`src/rtl/maindec_pkg.sv`:
```
// +----------------------------------------------------------------------------+
// | maindec_pkg                                                                |
// | FSM state codes, instruction classes and opcode match patterns for the     |
// | multicycle main decoder.                                                   |
// | Rev 1.0                                                                    |
// +----------------------------------------------------------------------------+
`default_nettype none

package maindec_pkg;

    typedef enum logic [2:0] {
        ST_FETCH  = 3'd0,
        ST_DECODE = 3'd1,
        ST_EXEC   = 3'd2,
        ST_MEM    = 3'd3,
        ST_WB     = 3'd4,
        ST_EXC    = 3'd5
    } state_e;

    typedef enum logic [2:0] {
        CLS_INVALID = 3'd0,
        CLS_RTYPE   = 3'd1,
        CLS_LDUR    = 3'd2,
        CLS_STUR    = 3'd3,
        CLS_CBZ     = 3'd4,
        CLS_ERET    = 3'd5,
        CLS_MRS     = 3'd6,
        CLS_BR      = 3'd7
    } class_e;

    localparam int C_OPC_W = 11;

    // Each opcode is a value/mask pair; mask bits at 0 are don't-care.
    localparam logic [10:0] C_MASK_FULL = 11'b11111111111;
    localparam logic [10:0] C_OP_RTYPE  = 11'b10101010000;
    localparam logic [10:0] C_OP_LDUR   = 11'b11111000010;
    localparam logic [10:0] C_OP_STUR   = 11'b11111000000;
    localparam logic [10:0] C_OP_CBZ    = 11'b10110100000;
    localparam logic [10:0] C_MASK_CBZ  = 11'b11111111000;
    localparam logic [10:0] C_OP_ERET   = 11'b11010110100;
    localparam logic [10:0] C_OP_MRS    = 11'b01101010100;
    localparam logic [10:0] C_MASK_MRS  = 11'b01111111111;
    localparam logic [10:0] C_OP_BR     = 11'b11010110000;

    function automatic logic op_match(input logic [10:0] op,
                                      input logic [10:0] val,
                                      input logic [10:0] mask);
        return ((op ^ val) & mask) == 11'd0;
    endfunction

endpackage

`default_nettype wire

```
`src/rtl/mc_maindec_op_classify.sv`:
```
// +----------------------------------------------------------------------------+
// | op_classify                                                                |
// | Combinational opcode-to-instruction-class decode.                          |
// | Build option: MAINDEC_EXCEPTION_EN enables ERET and MRS recognition.       |
// | Rev 1.0                                                                    |
// +----------------------------------------------------------------------------+
`default_nettype none

module op_classify
    import maindec_pkg::*;
(
    input  logic [C_OPC_W-1:0] opc_i,
    output class_e             cls_o
);

    always_comb begin
        cls_o = CLS_INVALID;
        if (op_match(opc_i, C_OP_RTYPE, C_MASK_FULL)) begin
            cls_o = CLS_RTYPE;
        end else if (op_match(opc_i, C_OP_LDUR, C_MASK_FULL)) begin
            cls_o = CLS_LDUR;
        end else if (op_match(opc_i, C_OP_STUR, C_MASK_FULL)) begin
            cls_o = CLS_STUR;
        end else if (op_match(opc_i, C_OP_CBZ, C_MASK_CBZ)) begin
            cls_o = CLS_CBZ;
        end else if (op_match(opc_i, C_OP_BR, C_MASK_FULL)) begin
            cls_o = CLS_BR;
`ifdef MAINDEC_EXCEPTION_EN
        end else if (op_match(opc_i, C_OP_ERET, C_MASK_FULL)) begin
            cls_o = CLS_ERET;
        end else if (op_match(opc_i, C_OP_MRS, C_MASK_MRS)) begin
            cls_o = CLS_MRS;
`endif
        end
    end

endmodule

`default_nettype wire

```
`src/rtl/mc_maindec.sv`:
```
// +----------------------------------------------------------------------------+
// | mc_maindec                                                                 |
// | Multicycle main decoder: Moore control FSM plus retired-instruction count. |
// | Build option: MAINDEC_EXCEPTION_EN adds EXC state, ERET/MRS, mem timeout.  |
// | Rev 1.0                                                                    |
// +----------------------------------------------------------------------------+
`default_nettype none

module mc_maindec
    import maindec_pkg::*;
#(
    parameter int OP_W   = 11,
    parameter int CNT_W  = 32,
    parameter int MEM_TO = 15
) (
    input  logic             clk,
    input  logic             reset,
    input  logic [OP_W-1:0]  Op,
    input  logic             imem_ready,
    input  logic             dmem_ready,
    output logic             Reg2Loc,
    output logic             MemtoReg,
    output logic             RegWrite,
    output logic             MemRead,
    output logic             MemWrite,
    output logic             Branch,
    output logic             IRWrite,
    output logic             PCWrite,
    output logic [1:0]       ALUSrc,
    output logic [1:0]       ALUOp,
    output logic             ERet,
    output logic             NotAnInstr,
    output logic             InconBranch,
    output logic             MemTimeout,
    output logic [2:0]       state,
    output logic [CNT_W-1:0] retired
);

    localparam int WAIT_W = $clog2(MEM_TO + 1);

    state_e             state_q, state_d;
    class_e             cls_q, cls_d, cls_w;
    logic [WAIT_W-1:0]  wait_q, wait_d;
    logic [CNT_W-1:0]   retired_q;
    logic               retire_w;

    op_classify u_op_classify (
        .opc_i (Op[OP_W-1 -: C_OPC_W]),
        .cls_o (cls_w)
    );

    always_ff @(posedge clk) begin
        if (reset) begin
            state_q   <= ST_FETCH;
            cls_q     <= CLS_INVALID;
            wait_q    <= '0;
            retired_q <= '0;
        end else begin
            state_q <= state_d;
            cls_q   <= cls_d;
            wait_q  <= wait_d;
            if (retire_w) begin
                retired_q <= retired_q + 1'b1;
            end
        end
    end

    always_comb begin
        state_d  = state_q;
        cls_d    = cls_q;
        wait_d   = wait_q;
        retire_w = 1'b0;
        {Reg2Loc, MemtoReg, RegWrite, MemRead, MemWrite, Branch, IRWrite, PCWrite} = '0;
        {ALUSrc, ALUOp} = '0;
        {ERet, NotAnInstr, InconBranch, MemTimeout} = '0;

        case (state_q)
            ST_FETCH: begin
                IRWrite = 1'b1;
                if (imem_ready) state_d = ST_DECODE;
            end
            ST_DECODE: begin
                cls_d   = cls_w;
                state_d = ST_EXEC;
`ifdef MAINDEC_EXCEPTION_EN
                if (cls_w == CLS_INVALID) state_d = ST_EXC;
`endif
            end
            ST_EXEC: begin
                state_d = ST_WB;
                case (cls_q)
                    CLS_RTYPE: ALUOp = 2'b10;
                    CLS_LDUR, CLS_STUR: begin
                        ALUSrc  = 2'b01;
                        wait_d  = '0;
                        state_d = ST_MEM;
                    end
                    CLS_CBZ: begin
                        Reg2Loc  = 1'b1;
                        ALUOp    = 2'b01;
                        Branch   = 1'b1;
                        PCWrite  = 1'b1;
                        retire_w = 1'b1;
                        state_d  = ST_FETCH;
                    end
                    CLS_ERET: begin
`ifdef MAINDEC_EXCEPTION_EN
                        ERet     = 1'b1;
`endif
                        Branch   = 1'b1;
                        ALUOp    = 2'b01;
                        PCWrite  = 1'b1;
                        retire_w = 1'b1;
                        state_d  = ST_FETCH;
                    end
                    CLS_MRS: begin
                        Reg2Loc = 1'b1;
                        ALUSrc  = 2'b10;
                        ALUOp   = 2'b01;
                    end
                    CLS_BR: begin
                        InconBranch = 1'b1;
                        ALUOp       = 2'b01;
                    end
                    default: begin
                        // Unrecognised opcode retires as a NOP.
                        PCWrite  = 1'b1;
                        retire_w = 1'b1;
                        state_d  = ST_FETCH;
                    end
                endcase
            end
            ST_MEM: begin
                ALUSrc = 2'b01;
                if (cls_q == CLS_STUR) begin
                    MemWrite = 1'b1;
                    Reg2Loc  = 1'b1;
                end else begin
                    MemRead = 1'b1;
                end
                if (dmem_ready) begin
                    if (cls_q == CLS_STUR) begin
                        PCWrite  = 1'b1;
                        retire_w = 1'b1;
                        state_d  = ST_FETCH;
                    end else begin
                        state_d = ST_WB;
                    end
                end else begin
                    wait_d = wait_q + 1'b1;
`ifdef MAINDEC_EXCEPTION_EN
                    if (wait_q == WAIT_W'(MEM_TO - 1)) state_d = ST_EXC;
`endif
                end
            end
            ST_WB: begin
                RegWrite = (cls_q inside {CLS_RTYPE, CLS_LDUR, CLS_MRS, CLS_BR});
                MemtoReg = (cls_q == CLS_LDUR);
                PCWrite  = 1'b1;
                retire_w = 1'b1;
                state_d  = ST_FETCH;
            end
            ST_EXC: begin
`ifdef MAINDEC_EXCEPTION_EN
                if (cls_q == CLS_INVALID) NotAnInstr = 1'b1;
                else                      MemTimeout = 1'b1;
`endif
                state_d = ST_FETCH;
            end
            default: state_d = ST_FETCH;
        endcase

        if (reset) begin
            {Reg2Loc, MemtoReg, RegWrite, MemRead, MemWrite, Branch, IRWrite, PCWrite} = '0;
            {ALUSrc, ALUOp} = '0;
            {ERet, NotAnInstr, InconBranch, MemTimeout} = '0;
        end
    end

    assign state   = reset ? 3'd0 : state_q;
    assign retired = retired_q;

endmodule

`default_nettype wire

```
`config.mk`:
```
export PLATFORM = ihp-sg13g2
export DESIGN_NAME = mc_maindec
export DESIGN_NICKNAME = d
export VERILOG_FILES = /design/src/rtl/maindec_pkg.sv /design/src/rtl/mc_maindec_op_classify.sv /design/src/rtl/mc_maindec.sv
export SDC_FILE = /design/constraint.sdc
export NUM_CORES = 1
export LEC_CHECK = 0
export ABC_AREA = 0
export BUFFER_PORTS_ARGS = -buffer_cell sg13g2_buf_1
export CORE_ASPECT_RATIO = 0.6
export CORE_MARGIN = 20
export CORE_UTILIZATION = 55
export CTS_CLUSTER_DIAMETER = 100
export DETAILED_ROUTE_END_ITERATION = 16
export GPL_ROUTABILITY_DRIVEN = 0
export PLACE_DENSITY = 0.91
export SETUP_SLACK_MARGIN = 0.4
export SYNTH_ARGS = -nofsm -noshare
export SYNTH_HDL_FRONTEND = slang
export SYNTH_HIERARCHICAL = 1
export SYNTH_SLANG_ARGS = --single-unit
```
`constraint.sdc`:
```
create_clock -name clk -period 1.83 [get_ports clk]
set_input_delay 0.2745 -clock clk [delete_from_list [all_inputs] [get_ports clk]]
set_output_delay 0.2745 -clock clk [all_outputs]
set_load 0.05 [all_outputs]
```
==> metrics.txt, run 1 <==
run status finished, final reports clean; Final Cycle Share 80.5%; Setup Total Neg Slack 0 ns; max-slew violation total from the final report 0; combinational family with the most area after synthesis simple AND/OR/NAND/NOR gates; worst-case clock skew 0.00760 ns; area share of and/or/nand/nor cells after synthesis 33.2%; DRC Markers 0; Yosys Warn Count 4; number of maximum-capacitance constraint violations 0; standard-cell rows 17; sequential-to-total area share from yosys stat 42.0%; via count of the first global-routing pass 2348; hold violation count in the final report 0; count of routing violations after the opening detailed-route iteration ~260; prevailing post-synth register cell sg13g2_dfrbpq_1; distinct cell type count of the synthesized netlist 31; number of antenna violations at the first check in global routing 0; maximum buffer depth of the clock tree 2; H-tree Lvls 3; Max Fclk 679 MHz; post-synthesis compound-gate area fraction 7.49%; P per Cell Area 280 nW/µm²; NumNets Final 444; floorplan core area 7430 µm²; required time at the endpoint of the critical path 1.91 ns; Tot GR Track Use 7.47%; routed wire length 10.7 mm; mapped cell area 4430 µm²; Static Leak 141 nW; most prevalent standard cell on the critical path sg13g2_buf_1; flip-flop and latch count after synthesis 38; type of destination of the critical path flop; Worst slew margin about nine tenths; Top-Level Pins 66; clock period minus worst slack 1.47 ns; initial cell density of the core between 50% and 60%; ratio of cells with drive above 1 in the final layout 12.8%; ant diodes 0; number of iterations in the first detailed-routing pass 4; routed length on Metal3 4.45 mm; Root Buffer sg13g2_buf_4; switching share of power 16.3%; highest cell delay on the worst timing path 0.20 ns; Routed wire per std cell 24.9 µm; kind of start point of the critical path flop; worst-path cell chain nor2b_2 > nand4_1 > nand2_1 > buf_1 > buf_1 > buf_1 > buf_1 > buf_1 > buf_1 > a221oi_1 > nor4_1; VDD IR-drop max 7.72 mV; Die Width 156 µm; synthesized instance count roughly 290; cell-internal power 1.34 mW; setup violation total in the final timing report 0; Clk network pwr share a little under a quarter; maximum fanout encountered on the critical timing path 3; sequential fraction of design power 70.5%; combined area of the multi-input logic cells 2360 µm²; number of well taps 0; per-instance average area after synthesis 15.3 µm²; routed wire length on Metal4 1.11 mm; number of vias in the routed layout 2565; slowest CP cell sg13g2_dfrbpq_2; Inst Count DP 392; slew at the pin closest to its max-slew limit 0.282 ns; sequential cell area in the final layout ~1900 µm²; max-fanout violation count 0; DRT antenna net count 0; clk sink count 38; die area 17100 µm²; worst min path class primary input to flop; setup repair after global routing missed its margin true; clock tree from TritonCTS done; number of I/O port buffers 62; CTS buffer count 9; final standard cell count with taps included and fillers excluded 429; layout overhead on the synthesized area 29.0%; floorplan die height roughly 110 µm; wl on Metal2 5.13 mm; drt via density 5.98; Fill cells ~320; Post-CTS Hold Buffers 0; share of total power in combinational logic 6.4%; class of the most critical setup path flop to flop; Worst-Skew Late Latency between 0.2 and 0.25 ns; wire length of the first global-routing pass 14.5 mm; pin count of the biggest net entering global routing 9; clock transition at the register clock pins on the worst setup and hold paths after CTS around 0.040 ns; grt total ovfl 0; post-synthesis mux area share 10.2%; DP HPWL 7.05 mm; arrival time at the worst endpoint roughly 1.6 ns; NetSw between 0.2 and 0.3 mW; parity-gate share of the synthesized area counting xor and xnor cells 0.655%
==> layout by cell type (no fill, tap or decap), drive strengths merged, types with 5 or more instances in the layout <==
cell type,instances
a21o,7
nand2,8
mux2,25
dfrbpq,38
a21oi,14
buf,119
and2,13
nor2,36
nor3,10
tiehi,38
nor2b,32
and4,5
nand3,23
nand2b,8
nand4,14
inv,13
==> cells by family after synthesis <==
kind of cell | after synthesis
AOI/OAI and AO/OA | 31
xor gates and xnor gates | 2
buffers and inverters | 31
DFF | 38
muxes | 25
other | 2
and+or+nand+nor | 160
==> metal layers <==
layer	share of wire (%)	vias to the layer above	global-route usage (%)
Metal1	-	1271	-
Metal2	48	1127	18.4
Metal3	42	162	11.9
Metal5	0.093	-	0
Metal4	10	5	0.346
==> state kept, by name (all words and copies together) (netlist names) <==
| register | flops |
|---|---|
| cls_q | 3 |
| state_q | 3 |
| retired | 32 |
==> worst paths after layout <==
kind / slack, ns / endpoint / startpoint / cells after the start
worst max register to register: 0.36 / retired[0] / cls_q[0] / 11
worst max-delay path: 0.36 / retired[0] / cls_q[0] / 11
worst min register to register: 0.38 / retired[5] / retired[5] / 3
worst min-delay path: 0.28 / state_q[1] / dmem_ready / 2
==> cell usage after synthesis, types with 2 or more instances <==
master / instances / share of area [%]
sg13g2_dfrbpq_1: 38 / 42
sg13g2_nor2_1: 36 / 5.9
sg13g2_nor2b_1: 31 / 6.3
sg13g2_mux2_1: 25 / 10
sg13g2_nand3_1: 23 / 4.7
sg13g2_a21oi_1: 14 / 2.9
sg13g2_nand4_1: 14 / 3.4
sg13g2_and2_1: 13 / 2.7
sg13g2_buf_1: 11 / 1.8
sg13g2_inv_1: 11 / 1.4
sg13g2_nor3_1: 9 / 1.8
sg13g2_nand2_1: 8 / 1.3
sg13g2_a21o_1: 7 / 2.0
sg13g2_nand2b_1: 7 / 1.4
sg13g2_and4_1: 5 / 1.6
sg13g2_buf_2: 5 / 1.0
sg13g2_a221oi_1: 4 / 1.3
sg13g2_and3_1: 4 / 1.1
sg13g2_nor4_1: 4 / 0.98
sg13g2_o21ai_1: 4 / 0.82
sg13g2_buf_8: 3 / 1.6
sg13g2_a22oi_1: 2 / 0.49
sg13g2_nand3b_1: 2 / 0.57
sg13g2_xnor2_1: 2 / 0.66
==> power groups by stage <==
stage               combinational [mW]  sequential, mW  clock, mW
detailed placement              0.0837            1.14          0
CTS                             0.0862            1.13      0.376
floorplan                       0.0611            1.14          0
global route                     0.112            1.13      0.417
finish                           0.102            1.13      0.370
global placement                0.0812            1.14          0
==> critical path: cells and delay by family, from the launching register on <==
family / cells / cell delay, ns
buffers and inverters: 6 / 0.45
AND/OR/NAND/NOR: 4 / 0.60
flip-flops: 1 / 0.20
AO/OA/AOI/OAI: 1 / 0.08
==> metrics by stage <==
| step | hold slack (ns) | utilization, % | setup slack, ns | instance area (µm²) | total power [mW] |
|---|---|---|---|---|---|
| after global placement | 0.334 | 69.2 | 0.261 | 5150 | 1.22 |
| after floorplan | 0.353 | - | 0.214 | 4730 | 1.20 |
| after detailed placement | 0.342 | 69.2 | 0.215 | 5150 | 1.23 |
| final | 0.277 | 76.9 | 0.357 | 5720 | 1.60 |
| after global routing | 0.270 | 76.9 | 0.267 | 5720 | 1.66 |
| after CTS | 0.249 | 72.2 | 0.401 | 5370 | 1.59 |
==> timing repair <==
| action | CTS | global route |
|---|---|---|
| endpoints found under the hold margin | 0 | 0 |
| pin swaps | 2 | 11 |
| setup buffers | 6 | 20 |
| resized for setup | 12 | 43 |
| gates cloned | 0 | 0 |
| setup endpoints to repair | 40 | 39 |
==> cell type report <==
cell class / count / share of cell area [%]
multi-input combinational: 218 / 41.2
inverter: 11 / 1.14
clock buffer: 9 / 2.28
tie: 41 / 5.20
timing repair buffer: 110 / 17.2
clock inverter: 2 / 0.190
sequential: 38 / 32.8
Note: power is estimated with default switching activity, not from simulation.
==> run 2, diff against run 1 <==
CORE_UTILIZATION = 49   (was 55)
PLACE_DENSITY = 0.86   (was 0.91)
clock period = 1.35 ns   (was 1.83 ns; I/O delays follow)
==> run 2 against run 1 <==
The run now ends with setup timing unresolved. Register-to-register slack got worse by 0.43 ns. Clock skew rose by 0.0018 ns. Clock power rose by 57%.
==> metrics.txt, run 2 (same netlist as run 1, synthesis figures left out) <==
Fill cells 323 (was 321); NumNets Final 473 (was 444); power consumption 2.29 mW (was 1.60 mW); number of vias in the routed layout 2782 (was 2565); number of antenna violations at the first check in global routing 0 (unchanged); clock tree from TritonCTS done (unchanged); pin count of the biggest net entering global routing 9 (unchanged); clock period minus worst slack 1.43 ns (was 1.47 ns); minimum hold slack 0.218 ns (was 0.277 ns); kind of start point of the critical path flop (unchanged); ant diodes 0 (unchanged); DP HPWL 7.49 mm (was 7.05 mm); worst setup margin -0.0761 ns (was 0.357 ns); Root Buffer sg13g2_buf_4 (unchanged); number of well taps 0 (unchanged); VDD IR-drop max 5.98 mV (was 7.72 mV); Setup WS pre-CTS 0.0504 ns (was 0.215 ns); combined area of the multi-input logic cells 2450 µm² (was 2360 µm²); max-fanout violation count 0 (unchanged); Static Leak 173 nW (was 141 nW); failing checks setup timing; layout overhead on the synthesized area 46.4% (was 29.0%); maximum buffer depth of the clock tree 2 (unchanged); setup repair after global routing missed its margin true (unchanged); arrival time at the worst endpoint 1.53 ns (was 1.56 ns); maximum fanout encountered on the critical timing path 3 (unchanged); Max Fclk 701 MHz (was 679 MHz); routed wire length 12.7 mm (was 10.7 mm); clock transition at the register clock pins on the worst setup and hold paths after CTS 0.05 ns (was 0.04 ns); setup violation total in the final timing report 7 (was 0); Worst-Skew Late Latency 0.24 ns (was 0.23 ns); floorplan core area 8330 µm² (was 7430 µm²); worst min path class primary input to flop (unchanged); floorplan die height 114 µm (was 110 µm); worst-case clock skew 0.00943 ns (was 0.00760 ns); most common library cell in the layout ignoring fill and taps sg13g2_buf_1 (unchanged); clk sink count 38 (unchanged); class of the most critical setup path flop to flop (unchanged); hold violation count in the final report 0 (unchanged); type of destination of the critical path flop (unchanged); count of routing violations after the opening detailed-route iteration 250 (was 257); P per Cell Area 352 nW/µm² (was 280 nW/µm²); Routed wire per std cell 27.4 µm (was 24.9 µm); standard-cell rows 18 (was 17); wire length of the first global-routing pass 16.9 mm (was 14.5 mm); required time at the endpoint of the critical path 1.45 ns (was 1.91 ns); Final Cycle Share 106% (was 80.5%); sequential cell area in the final layout 1890 µm² (was 1870 µm²); Die Width 163 µm (was 156 µm); max reg flops 32 (unchanged); slew at the pin closest to its max-slew limit 0.248 ns (was 0.282 ns); commonest cells after routing, fill and taps aside 91 x sg13g2_buf_1, 38 x sg13g2_tiehi, 29 x sg13g2_nor2b_1, 29 x sg13g2_nor2_1, 28 x sg13g2_buf_8 (was 87 x sg13g2_buf_1, 38 x sg13g2_tiehi, 33 x sg13g2_nor2_1); CTS buffer count 9 (unchanged); drt via density 6.01 (was 5.98); die area 18500 µm² (was 17100 µm²); initial cell density of the core 53.2% (was 59.6%); H-tree Lvls 3 (unchanged); max-slew violation total from the final report 0 (unchanged); grt total ovfl 0 (unchanged); Top-Level Pins 66 (unchanged); DRT antenna net count 0 (unchanged); number of I/O port buffers 62 (unchanged); number of iterations in the first detailed-routing pass 5 (was 4); Worst slew margin 90.1% (was 88.7%); via count of the first global-routing pass 2654 (was 2348); number of maximum-capacitance constraint violations 0 (unchanged); DRC Markers 0 (unchanged); ratio of cells with drive above 1 in the final layout 24.0% (was 12.8%); run status finished with violations (was finished, final reports clean); Tot GR Track Use 8.25% (was 7.47%)
run 2: layout make-up:
cell class              count  area share (%)
tie cells                  41            4.59
flip-flops and latches     38            29.1
clock inverters             2           0.168
multi-input cells         218            37.7
repair buffers            139            24.7
clock buffers              14            2.57
inverters                  11            1.12
run 2: critical path: stages, from the launching register on:
cell and delay (ns):
sg13g2_dfrbpq_2 0.20, sg13g2_nor2b_2 0.12, sg13g2_nand4_1 0.15, sg13g2_buf_2 0.14
sg13g2_buf_8 0.08, sg13g2_buf_8 0.07, sg13g2_buf_8 0.07, sg13g2_buf_1 0.06
sg13g2_buf_1 0.07, sg13g2_buf_2 0.08, sg13g2_a21oi_2 0.10, sg13g2_nor3_2 0.05
sg13g2_nor3_1 0.10
run 2: what timing repair did:
item	CTS	global route
pin swaps	20	21
setup endpoints to repair	51	56
hold buffers	0	0
endpoints found under the hold margin	0	0
gates resized for setup	58	44
setup buffers	27	21
run 2: worst paths after layout:
check / start / end / slack [ns] / cells past startpoint
min: dmem_ready / state_q[1] / 0.22 / 2
min reg2reg: retired[2] / retired[3] / 0.37 / 2
max reg2reg: cls_q[0] / retired[1] / -0.08 / 12
max: cls_q[0] / retired[1] / -0.08 / 12
run 2: power by group:
part / total (mW) / internal [mW] / switching [mW]
sequential: 1.53 / 1.53 / 0.00477
clock: 0.582 / 0.290 / 0.292
combinational: 0.172 / 0.0634 / 0.109
run 2: through the flow:
stage          cell area, µm²  instances  setup TNS, ns  utilization (%)
3_3_place_gp             5410        399              0             65.0
5_1_grt                  6490        463          -1.47             77.9
2_1_floorplan            4830        328              0                -
6_report                 6490        463         -0.183             77.9
3_5_place_dp             5410        399              0             65.0
4_1_cts                  6110        442              0             73.3
run 2: layer usage:
metal   global-route usage [%]  vias up  routed length [µm]
Metal3                    12.2      187                5020
Metal5                       0        -                  61
Metal2                    20.9     1252                6180
Metal4                    1.28        9                1420
Metal1                       -     1334                   -
==> run 3, diff against run 2 <==
--- a/config.mk
+++ b/config.mk
@@ -14,4 +14,5 @@
 export DETAILED_ROUTE_END_ITERATION = 16
 export GPL_ROUTABILITY_DRIVEN = 0
+export MAX_ROUTING_LAYER = Metal4
 export PLACE_DENSITY = 0.86
 export SETUP_SLACK_MARGIN = 0.4
==> constraint.sdc (replaced) <==
create_clock -name clk -period 1.35 [get_ports clk]
set_input_delay 0.2025 -clock clk [delete_from_list [all_inputs] [get_ports clk]]
set_output_delay 0.2025 -clock clk [all_outputs]
set_load 0.02 [all_outputs]
==> run 3 against run 2 <==
Clock skew is 0.0010 ns higher. Via count is 10% lower. The run now ends clean. Critical endpoint is now retired[15]. Wire length is 16% lower. First-iteration DRC count is 53% lower.
==> metrics.txt, run 3 (same netlist as run 1, synthesis figures left out) <==
ratio of cells with drive above 1 in the final layout 20.0% (was 24.0%); ant diodes 0 (unchanged); wire length of the first global-routing pass 16.6 mm (was 16.9 mm); pin count of the biggest net entering global routing 9 (unchanged); commonest cells after routing, fill and taps aside 89 x sg13g2_buf_1, 38 x sg13g2_tiehi, 31 x sg13g2_dfrbpq_1 (was 91 x sg13g2_buf_1, 38 x sg13g2_tiehi, 29 x sg13g2_nor2b_1, 29 x sg13g2_nor2_1, 28 x sg13g2_buf_8); DP HPWL 7.74 mm (was 7.49 mm); setup repair after global routing missed its margin true (unchanged); worst setup margin 0.0299 ns (was -0.0761 ns); Top-Level Pins 66 (unchanged); floorplan die height 114 µm (unchanged); setup violation total in the final timing report 0 (was 7); switching share of power 16.0% (was 17.7%); Static Leak 183 nW (was 173 nW); standard-cell rows 18 (unchanged); max-fanout violation count 0 (unchanged); initial cell density of the core 53.2% (unchanged); Setup WS pre-CTS 0.0188 ns (was 0.0504 ns); slew at the pin closest to its max-slew limit 0.186 ns (was 0.248 ns); Worst slew margin 92.6% (was 90.1%); CTS buffer count 9 (unchanged); routed wire length 10.7 mm (was 12.7 mm); run status finished, final reports clean (was finished with violations); Die Width 163 µm (unchanged); Tot GR Track Use 11.2% (was 8.25%); DRC Markers 0 (unchanged); clock period minus worst slack 1.32 ns (was 1.43 ns); fin area 6110 µm² (was 6490 µm²); count of routing violations after the opening detailed-route iteration 118 (was 250); Worst-Skew Late Latency 0.23 ns (was 0.24 ns); number of iterations in the first detailed-routing pass 4 (was 5); NetSw 0.358 mW (was 0.405 mW); worst min path class primary input to flop (unchanged); maximum buffer depth of the clock tree 2 (unchanged); power consumption 2.23 mW (was 2.29 mW); type of destination of the critical path flop (unchanged); sequential fraction of design power 68.7% (was 67.0%); grt total ovfl 0 (unchanged); DRT antenna net count 0 (unchanged); VDD IR-drop max 6.20 mV (was 5.98 mV); Routed wire per std cell 23.7 µm (was 27.4 µm); maximum fanout encountered on the critical timing path 7 (was 3); share of total power in combinational logic 6.4% (was 7.5%); cell-internal power 1.87 mW (was 1.88 mW); number of antenna violations at the first check in global routing 0 (unchanged); number of vias in the routed layout 2499 (was 2782); H-tree Lvls 3 (unchanged); Final Cycle Share 97.8% (was 106%); clock tree from TritonCTS done (unchanged); number of well taps 0 (unchanged); hold violation count in the final report 0 (unchanged); max-slew violation total from the final report 0 (unchanged); drt via density 5.54 (was 6.01); clk sink count 38 (unchanged); Max Fclk 758 MHz (was 701 MHz); Placement Cell Area 5360 µm² (was 5410 µm²); NumNets Final 461 (was 473); layout overhead on the synthesized area 37.8% (was 46.4%); number of I/O port buffers 62 (unchanged); arrival time at the worst endpoint 1.43 ns (was 1.53 ns); class of the most critical setup path flop to flop (unchanged); most common library cell in the layout ignoring fill and taps sg13g2_buf_1 (unchanged); floorplan core area 8330 µm² (unchanged); P per Cell Area 365 nW/µm² (was 352 nW/µm²); number of maximum-capacitance constraint violations 0 (unchanged); Post-CTS Hold Buffers 0 (unchanged); clock transition at the register clock pins on the worst setup and hold paths after CTS 0.04 ns (was 0.05 ns); via count of the first global-routing pass 2612 (was 2654); Root Buffer sg13g2_buf_4 (unchanged); kind of start point of the critical path flop (unchanged); worst-case clock skew 0.0105 ns (was 0.00943 ns); Clk network pwr share 24.9% (was 25.5%); max reg flops 32 (unchanged); die area 18500 µm² (unchanged); required time at the endpoint of the critical path 1.46 ns (was 1.45 ns)
==> run 3: cell types whose count changed in the layout (fill, tap and decap cells not counted), moves of 3 or more <==
cell / previous run / this run
sg13g2_buf_8: 28 / 13
sg13g2_buf_2: 19 / 27
sg13g2_dfrbpq_1: 24 / 31
sg13g2_dfrbpq_2: 14 / 7
sg13g2_a21oi_1: 12 / 9
sg13g2_a21oi_2: 2 / 5
sg13g2_buf_4: 13 / 10
==> run 3: path summary, 6_finish.rpt <==
kind | depth (start not counted) | slack [ns] | end | start
worst max-delay path | 8 | 0.03 | retired[15] | state_q[1]
worst min-delay path | 5 | 0.26 | cls_q[1] | Op[10]
worst max register to register | 8 | 0.03 | retired[15] | state_q[1]
worst min register to register | 2 | 0.35 | retired[0] | retired[0]
==> run 3: timing repair <==
item                                    CTS  global route
endpoints found under the setup margin   51            56
cloned                                    0             0
setup buffers                            19             3
hold endpoints to repair                  0             0
pin swaps                                23             8
gates resized for setup                  54            18
==> run 3: cell type report <==
class | instances | area [µm²]
Fill cell | 366 | 2220
Multi-Input combinational cell | 218 | 2420
Sequential cell | 38 | 1870
Inverter | 11 | 72.6
Clock buffer | 14 | 167
Clock inverter | 2 | 10.9
Tie cell | 41 | 298
Timing Repair Buffer | 127 | 1270
==> run 3: metal layers <==
metal | share of wire (%) | wire length [µm] | up-vias | global-route usage [%]
Metal5 | 0 | 0 | - | -
Metal4 | 6.4 | 683 | 0 | 0.461
Metal3 | 42 | 4510 | 91 | 12.0
Metal2 | 51 | 5480 | 1097 | 20.9
Metal1 | - | - | 1311 | -
==> run 3: power groups by stage <==
stage / combinational [mW] / sequential (mW) / clock, mW
2_1_floorplan: 0.0754 / 1.55 / 0
3_3_place_gp: 0.107 / 1.55 / 0
3_5_place_dp: 0.111 / 1.55 / 0
4_1_cts: 0.131 / 1.53 / 0.571
5_1_grt: 0.156 / 1.53 / 0.612
6_report: 0.142 / 1.53 / 0.555
==> run 3: through the flow <==
step / setup TNS (ns) / hold WS, ns / cells / utilization, %
floorplan: 0 / 0.285 / 328 / -
global placement: 0 / 0.346 / 413 / 64.3
detailed placement: 0 / 0.356 / 413 / 64.3
CTS: 0 / 0.249 / 448 / 71.5
global route: -0.827 / 0.254 / 451 / 73.3
finish: 0 / 0.264 / 451 / 73.3
==> run 3: critical path, stage by stage (launching register included) <==
cell	delay [ns]
sg13g2_dfrbpq_2	0.20
sg13g2_buf_1	0.08
sg13g2_nor2_2	0.08
sg13g2_nand2_1	0.10
sg13g2_a221oi_1	0.17
sg13g2_buf_4	0.19
sg13g2_buf_1	0.09
sg13g2_nand4_1	0.13
sg13g2_mux2_1	0.17
